File: config.mk
export PLATFORM = asap7
export DESIGN_NAME = uart_bus_loader
export DESIGN_NICKNAME = d
export VERILOG_FILES = /design/src/rtl/uart_bus_loader_pkg.sv /design/src/rtl/uart_bus_loader_tx_queue.sv /design/src/rtl/uart_bus_loader.sv
export SDC_FILE = /design/constraint.sdc
export NUM_CORES = 1
export LEC_CHECK = 0
export BUFFER_PORTS_ARGS = -buffer_cell BUFx2_ASAP7_75t_R
export CORE_MARGIN = 1.2
export CORE_UTILIZATION = 50
export CORNER = WC
export CTS_BUF_LIST = BUFx8_ASAP7_75t_R
export CTS_CLUSTER_DIAMETER = 40
export DETAILED_ROUTE_END_ITERATION = 8
export MAX_ROUTING_LAYER = M5
export PLACE_DENSITY = 0.79
export SLEW_MARGIN = 0
export SYNTH_ARGS = -nofsm -noshare
export SYNTH_HDL_FRONTEND = slang
export SYNTH_SLANG_ARGS = --single-unit
File: constraint.sdc
# times in ps, capacitances in fF
create_clock -name clk25 -period 520 [get_ports clk25]
set_input_delay 52 -clock clk25 [delete_from_list [all_inputs] [get_ports clk25]]
set_output_delay 52 -clock clk25 [all_outputs]
set_load 1 [all_outputs]
File: src/rtl/uart_bus_loader_pkg.sv
// Shared constants and state encoding for the UART bus loader.
package uart_bus_loader_pkg;

  localparam logic [7:0] CMD_WRITE        = 8'h57;
  localparam logic [7:0] CMD_READ         = 8'h52;
  localparam logic [7:0] ACK_BYTE_DEFAULT = 8'h06;
  localparam logic [7:0] NAK_BYTE_DEFAULT = 8'h15;

  typedef enum logic [2:0] {
    ST_IDLE   = 3'd0,
    ST_ADDR   = 3'd1,
    ST_DATA   = 3'd2,
    ST_BUS    = 3'd3,
    ST_TXRESP = 3'd4
  } state_e;

endpackage

File: src/rtl/uart_bus_loader_tx_queue.sv
// Up to four reply bytes, shifted out LSB first, with start pulses spaced
// so a late-rising transmitter busy flag is never raced.
module loader_tx_queue (
  input  logic        clk25,
  input  logic        rst,
  input  logic        load_i,
  input  logic [2:0]  load_cnt_i,
  input  logic [31:0] load_data_i,
  input  logic        txdBusy_i,
  output logic        txdStart_o,
  output logic [7:0]  txdData_o,
  output logic [2:0]  count_o
);

  logic [31:0] bytes_q, bytes_d;
  logic [2:0]  count_q, count_d;
  logic [1:0]  recent_q, recent_d;

  // recent_q remembers pulses from the previous two cycles
  assign txdStart_o = (count_q != 3'd0) && !txdBusy_i && (recent_q == 2'b00);
  assign txdData_o  = bytes_q[7:0];
  assign count_o    = count_q;

  always_comb begin
    bytes_d  = bytes_q;
    count_d  = count_q;
    recent_d = {recent_q[0], txdStart_o};
    if (load_i) begin
      bytes_d = load_data_i;
      count_d = load_cnt_i;
    end else if (txdStart_o) begin
      bytes_d = {8'h00, bytes_q[31:8]};
      count_d = count_q - 3'd1;
    end
  end

  always_ff @(posedge clk25) begin
    if (rst) begin
      bytes_q  <= '0;
      count_q  <= '0;
      recent_q <= '0;
    end else begin
      bytes_q  <= bytes_d;
      count_q  <= count_d;
      recent_q <= recent_d;
    end
  end

endmodule

File: src/rtl/uart_bus_loader.sv
// UART command parser that performs one 32-bit device-bus read or write per
// packet and answers through the transmitter.
module uart_bus_loader
  import uart_bus_loader_pkg::*;
#(
  parameter int unsigned TIMEOUT_CYCLES = 25000000,
  parameter logic [7:0]  ACK_BYTE       = ACK_BYTE_DEFAULT,
  parameter logic [7:0]  NAK_BYTE       = NAK_BYTE_DEFAULT
) (
  input  logic        clk25,
  input  logic        rst,
  input  logic        rxdReady_i,
  input  logic [7:0]  rxdData_i,
  input  logic        txdBusy_i,
  output logic        txdStart_o,
  output logic [7:0]  txdData_o,
  output logic        devEnable_o,
  output logic        devWrite_o,
  input  logic        devBusy_i,
  output logic [31:0] devDataSave_o,
  input  logic [31:0] devDataLoad_i,
  output logic [31:0] devPhysicalAddr_o,
  output logic [3:0]  devByteSelect_o,
  output logic        busActive_o
);

  localparam logic [31:0] GAP_LIMIT = 32'(TIMEOUT_CYCLES);

  state_e      state_q, state_d;
  logic [1:0]  cnt_q, cnt_d;
  logic [31:0] addr_q, addr_d;
  logic [31:0] data_q, data_d;
  logic [31:0] gap_q, gap_d;
  logic        is_write_q, is_write_d;

  logic        q_load;
  logic [2:0]  q_load_cnt;
  logic [31:0] q_load_data;
  logic [2:0]  q_count;
  logic        q_start;
  logic        bus_en;

  loader_tx_queue u_tx_queue (
    .clk25       (clk25),
    .rst         (rst),
    .load_i      (q_load),
    .load_cnt_i  (q_load_cnt),
    .load_data_i (q_load_data),
    .txdBusy_i   (txdBusy_i),
    .txdStart_o  (q_start),
    .txdData_o   (txdData_o),
    .count_o     (q_count)
  );

  assign txdStart_o = q_start;

  always_comb begin
    state_d     = state_q;
    cnt_d       = cnt_q;
    addr_d      = addr_q;
    data_d      = data_q;
    is_write_d  = is_write_q;
    gap_d       = '0;
    q_load      = 1'b0;
    q_load_cnt  = 3'd0;
    q_load_data = '0;
    case (state_q)
      ST_IDLE: begin
        cnt_d = 2'd0;
        if (rxdReady_i) begin
          if (rxdData_i == CMD_WRITE || rxdData_i == CMD_READ) begin
            is_write_d = (rxdData_i == CMD_WRITE);
            state_d    = ST_ADDR;
          end else begin
            q_load      = 1'b1;
            q_load_cnt  = 3'd1;
            q_load_data = {24'h0, NAK_BYTE};
            state_d     = ST_TXRESP;
          end
        end
      end
      ST_ADDR, ST_DATA: begin
        if (rxdReady_i) begin
          if (state_q == ST_ADDR) begin
            addr_d[{cnt_q, 3'b000} +: 8] = rxdData_i;
          end else begin
            data_d[{cnt_q, 3'b000} +: 8] = rxdData_i;
          end
          cnt_d = cnt_q + 2'd1;
          if (cnt_q == 2'd3) begin
            state_d = (state_q == ST_ADDR && is_write_q) ? ST_DATA : ST_BUS;
          end
        end else if (gap_q == GAP_LIMIT) begin
          // host went quiet mid-packet: drop it silently
          state_d = ST_IDLE;
        end else begin
          gap_d = gap_q + 32'd1;
        end
      end
      ST_BUS: begin
        if (!devBusy_i) begin
          q_load      = 1'b1;
          q_load_cnt  = is_write_q ? 3'd1 : 3'd4;
          q_load_data = is_write_q ? {24'h0, ACK_BYTE} : devDataLoad_i;
          state_d     = ST_TXRESP;
        end
      end
      ST_TXRESP: begin
        if ((q_start && q_count == 3'd1) || q_count == 3'd0) begin
          state_d = ST_IDLE;
        end
      end
      default: state_d = ST_IDLE;
    endcase
  end

  always_ff @(posedge clk25) begin
    if (rst) begin
      state_q    <= ST_IDLE;
      cnt_q      <= '0;
      addr_q     <= '0;
      data_q     <= '0;
      gap_q      <= '0;
      is_write_q <= 1'b0;
    end else begin
      state_q    <= state_d;
      cnt_q      <= cnt_d;
      addr_q     <= addr_d;
      data_q     <= data_d;
      gap_q      <= gap_d;
      is_write_q <= is_write_d;
    end
  end

  // Request outputs are zero outside BUS so the top-level mux sees a clean bus
  assign bus_en            = (state_q == ST_BUS);
  assign devEnable_o       = bus_en;
  assign devWrite_o        = bus_en && is_write_q;
  assign devPhysicalAddr_o = bus_en ? addr_q : 32'h0;
  assign devDataSave_o     = (bus_en && is_write_q) ? data_q : 32'h0;
  assign devByteSelect_o   = bus_en ? 4'hf : 4'h0;
  assign busActive_o       = (state_q == ST_ADDR) || (state_q == ST_DATA) || bus_en;

endmodule
# Word level (Yosys, flattened, before mapping)
# Index checks and enable logic that the tools add are counted.
# W data, S select, Z words.
# totals
register_bits	139
inputBits	45
output_inout_bits	80
word_cells	89
# op_classes
addsub	4
n_eq_ne	15
shift	2
muxes	34
bitwise	2
n_reduce_logical	23
# op_table
operator	count
$mux W32	6
$bwmux W32	2
$pmux W32 S2	1
$mux W3	11
$add A32 B1 Y32 const B	1
$eq A32 B25 Y1 const B	1
$shift A8 B7 Y32 const A	1
$shiftx A8 B7 Y32	1
$eq A8 B7 Y1 const B	2
$pmux W3 S4	1
$mux W5	2
$reduce_and A3 Y1	3
$ne A2 B2 Y1 const B	4
$neg A5 Y7	1
$eq A3 B1 Y1 const B	2
$eq A3 B2 Y1 const B	2
$logic_not A3 Y1	2
$mux W1	6
$ne A3 B3 Y1 const B	2
$pmux W3 S2	1
$logic_and A1 B1 Y1	5
$reduce_and A5 Y1	1
$logic_or A1 B1 Y1	4
$mux W4	1
other kinds (15)	17

# Longest topological paths before layout
# logic_depth
ltp_word	7
depth_mapped	11
ltp_nobuf	7

# Hierarchy
# From an unflattened synthesis, not the netlist that was laid out.
# unflattened
cells_unflattened	875
area_unflattened_um2	110.531
# by_module_without_submodules
module	n_inst	cells_each	area_each_um2	seq_area_each_um2
uart_bus_loader	1	641	78.397	29.743
loader_tx_queue	1	234	32.134	10.789

# Least setup slack after synthesis
# Ideal clock, no wire load.
# synth_path
kind	register -> register
start	reg gap_q[0]
end	reg gap_q[27]
setup_time_ps	27.6
arrival_time_ps	557.7
t_required_ps	492.4
setup_slack_ps	-65.3
stages_incl_launch_ff	8
n_path_buf	1
synth_period_minus_slack_ps	585.3
cell_sequence	DFFHQNx1 -> OR5x1 -> OR4x1 -> BUFx3 -> OR4x1 -> OR5x1 -> XOR2x2 -> AND2x4
# synth_via
elab_chain_cells	2
word_cells_on_any_way	3
cone_classes	add/sub (1); eq/ne (1); reduce/logical (1)
# synth_lines
item	line_no	rtl
start: declaration	uart_bus_loader.sv:33	logic [31:0] gap_q, gap_d;
start signal: assignment	uart_bus_loader.sv:130	gap_q <= gap_d;
parallel branches: the longest is 2 deep, another holds $add A32 B1 Y32	n/a	
# Several ways; the timed one is not identified.
# A chain may end at the register's enable or synchronous reset.

# Final worst setup path
# layout_path
start	reg state_q[2]
end	out devDataSave_o[21]
# layout_via
elab_chain_cells	3
# layout_lines
item	line_no	rtl
start: declaration	uart_bus_loader.sv:29	state_e state_q, state_d;
start signal: assignment	uart_bus_loader.sv:126	state_q <= state_d;
$eq A3 B2 Y1	uart_bus_loader.sv:136	assign bus_en = (state_q == ST_BUS);
$logic_and A1 B1 Y1	uart_bus_loader.sv:140	assign devDataSave_o = (bus_en && is_write_q) ? data_q : 32'h0;
$mux W32	uart_bus_loader.sv:140	
end: declaration	uart_bus_loader.sv:20	output logic [31:0] devDataSave_o,
# Every way passes these cells.

==> flow_summary.yaml <==
worst_setup_path:
  max_stage_delay_ps: 81
  criticalPathCategory: "reg2out"
  crit_chain: "INVx1 > OR3x1 > INVx3 > NAND2x1 > BUFx10 > NOR2x1 > BUFx2"
  crit_path_end_kind: "output port"
  start_kind: "flop"
  worstPathRequired_ps: 468
  arrival_ps: 443
  crit_slowest_cell: "DFFHQNx1"
  worst-path-max-fanout: 33
clocking:
  cts_tree: "done"
  htree_levels: 4
  cts.clk_slew.worst_paths_ps: 24
  cts_sinks: 139
  cts.path.max_buffers: 2
  clock-root-buffer: "BUFx8"
  numCtsBuffers: 17
  worstSkewPairLatency_ps: 92
sta:
  setup_viol: 0
  final_hold_viol_count: 0
  whs_ps: 13.82
  max_slew_margin_pct: 33.99
  drv_slew: 0
  period_minus_slack_ps: 494.6
  worst_slack_ps: 25.36
  rsz0062_at_grt: "false"
  max_freq_ghz: 2.022
  fin_crit_sh_pct: 95.12
  setup_tns_ps: 0
  fin_skew_ps: 6.550
  worst_pin_slew_ps: 211.2
place:
  io_buffer_count: 124
  dp_slack_ps: 29.09
  dp_hpwl_mm: 1.363
  finalWeightedCongestion: 0.5672
run:
  cap_violations: 0
detailed_routing:
  wl_mm: 1.956
  routedWlPerCell_um: 2.035
  dr.pass1.iters: 4
  vias: 6989
  ant_nets: 0
  drc: 0
  routed_via_density: 7.273
  drt-initial-drc-count: 235
cells_and_area:
  diodes: 0
  drive_gt1_share_pct: 38.39
  fin_nets: 889
  n_fill_cell: 1058
  area_growth_pct: 7.709
logic_synthesis:
  syn_inst: 825
  synthArstFlopShare_pct: 0
  syn_area_um2: 101.6
  yosysSeqAreaShare_pct: 39.91
  synthFlopType: "DFFHQNx1"
  synth-seq-cells: 139
  syn_area_per_cell_um2: 0.1231
  yosysUniqueCellTypes: 29
  ys_warn_count: 1
  syn_nets: 870
power_and_ir_drop:
  power_density_nw_per_um2: 4709
  worst_ir_drop_vdd_mv: 1.911
  p_leak_uw: 1.458
outcome:
  status: "completed"
hold_path:
  hp-class: "in2reg"
global_routing:
  grt_overflow: 0
  grtUsageTotal_pct: 11.04
  grt_pass1_vias: 6386
  grt_max_degree: 50
  grt_pass1_wl_mm: 3.099
floorplanning:
  rows: 52
  ios: 125
  initial_utilization_pct: 50.94
  die_area_um2: 277.3
  dieWidth_um: 16.65
  fp.dieH_um: 16.65
  core_um2: 199.4
==> worst max-delay path, delay by kind of cell (launching register included) <==
| family | cells | cell delay [ps] |
|---|---|---|
| AND/OR/NAND/NOR | 3 | 111 |
| flip-flops | 1 | 81 |
| buffers and inverters | 4 | 149 |
==> repair_timing <==
action                     4_1_cts  5_1_grt
hold endpoints to repair         0        1
setup buffers                    1        0
hold buffers                     0        1
setup endpoints to repair       33       22
gates resized for setup          3        5
==> through the flow <==
step,instances,util [%],area [um^2],total power [uW]
after floorplan,825,-,101.6,315.9
after global placement,928,52.52,104.7,321.1
after detailed placement,928,52.52,104.7,321.5
after CTS,960,54.74,109.1,516.1
after global routing,961,54.86,109.4,526.6
final,961,54.86,109.4,515.1
==> synth_stat cells (5+ instances only) <==
cell,n,area [um^2]
BUFx2,160,11.66
DFFHQNx1,139,40.53
NAND2x1,114,9.973
OA211x2,92,10.73
NOR2x1,71,6.211
INVx1,55,2.406
OR3x1,30,2.624
AND3x1,29,2.537
AO32x1,28,3.266
AND2x2,19,1.662
OR4x1,15,1.531
OAI21x1,12,1.400
AOI21x1,10,1.166
AO21x1,7,0.6124
XOR2x2,7,1.123
AND4x1,6,0.6124
OR2x2,6,0.5249
OR5x1,5,0.5832
==> area by class of cell <==
class / instances / area [um^2] / share of cell area [%]
Timing Repair Buffer: 163 / 12.23 / 11.18
Multi-Input combinational cell: 467 / 46.76 / 42.74
Clock buffer: 18 / 3.149 / 2.879
Inverter: 56 / 2.508 / 2.292
Sequential cell: 139 / 40.53 / 37.05
Clock inverter: 14 / 1.181 / 1.080
Tap cell: 104 / 3.033 / 2.772
==> metal layers <==
| metal | share of wire [%] | GRT usage, % | routed length (um) | vias up |
|---|---|---|---|---|
| M7 | 0 | - | 0 | - |
| M4 | 7.8 | 2.808 | 153 | 106 |
| M6 | 0 | - | 0 | 0 |
| M2 | 39 | 19.10 | 759 | 3719 |
| M1 | - | - | - | 2748 |
| M5 | 5.3 | 3.448 | 103 | 0 |
| M3 | 48 | 16.26 | 939 | 416 |
==> logic make-up (layout without fill, tap and decap cells) <==
logic type,Yosys count,count (layout),synth area share [%]
compound gates,158,158,18.10
flops,139,139,39.91
xor+xnor,7,7,1.105
buf+inv,219,251,14.17
simple gates,302,302,26.72
==> sequential cells by signal, indices dropped and copies added, names as in the netlist <==
register             count
is_write_q               1
u_tx_queue.count_o       3
u_tx_queue.bytes_q      32
addr_q                  32
data_q                  32
u_tx_queue.recent_q      2
cnt_q                    2
gap_q                   32
state_q                  3
==> path summary, 6_finish.rpt <==
kind / from / to / slack, ps / cells past startpoint
min: rst / u_tx_queue.count_o[0]$_SDFFE_PP0P_ / 14 / 2
min reg2reg: u_tx_queue.recent_q[0]$_SDFF_PP0_ / u_tx_queue.recent_q[1]$_SDFF_PP0_ / 81 / 1
max: state_q[2]$_SDFFE_PP0P_ / devDataSave_o[21] / 25 / 7
max reg2reg: gap_q[4]$_SDFF_PP0_ / gap_q[26]$_SDFF_PP0_ / 29 / 7
==> power by group <==
part           total [uW]  leakage [uW]  internal [uW]  switching [uW]
Combinational        49.3          1.03           22.7            25.6
Clock                 202        0.0781            101             101
Sequential            264         0.355            260            3.81
==> cell usage in the layout (no fill, tap or decap), types with 2 or more instances in the layout <==
master / count
BUFx2: 156
DFFHQNx1: 139
NAND2x1: 114
OA211x2: 92
NOR2x1: 70
INVx1: 54
OR3x1: 30
AND3x1: 29
AO32x1: 28
AND2x2: 18
BUFx8: 18
OR4x1: 15
OAI21x1: 12
AOI21x1: 10
XOR2x2: 7
AO21x1: 7
AND4x1: 6
OR2x2: 6
INVx4: 6
OR5x1: 5
INVx3: 4
OA21x2: 4
AND5x1: 4
INVx2: 3
AO221x1: 2
AND2x4: 2
INVx6: 2
BUFx3: 2
Note: power is estimated with default switching activity, not from simulation.
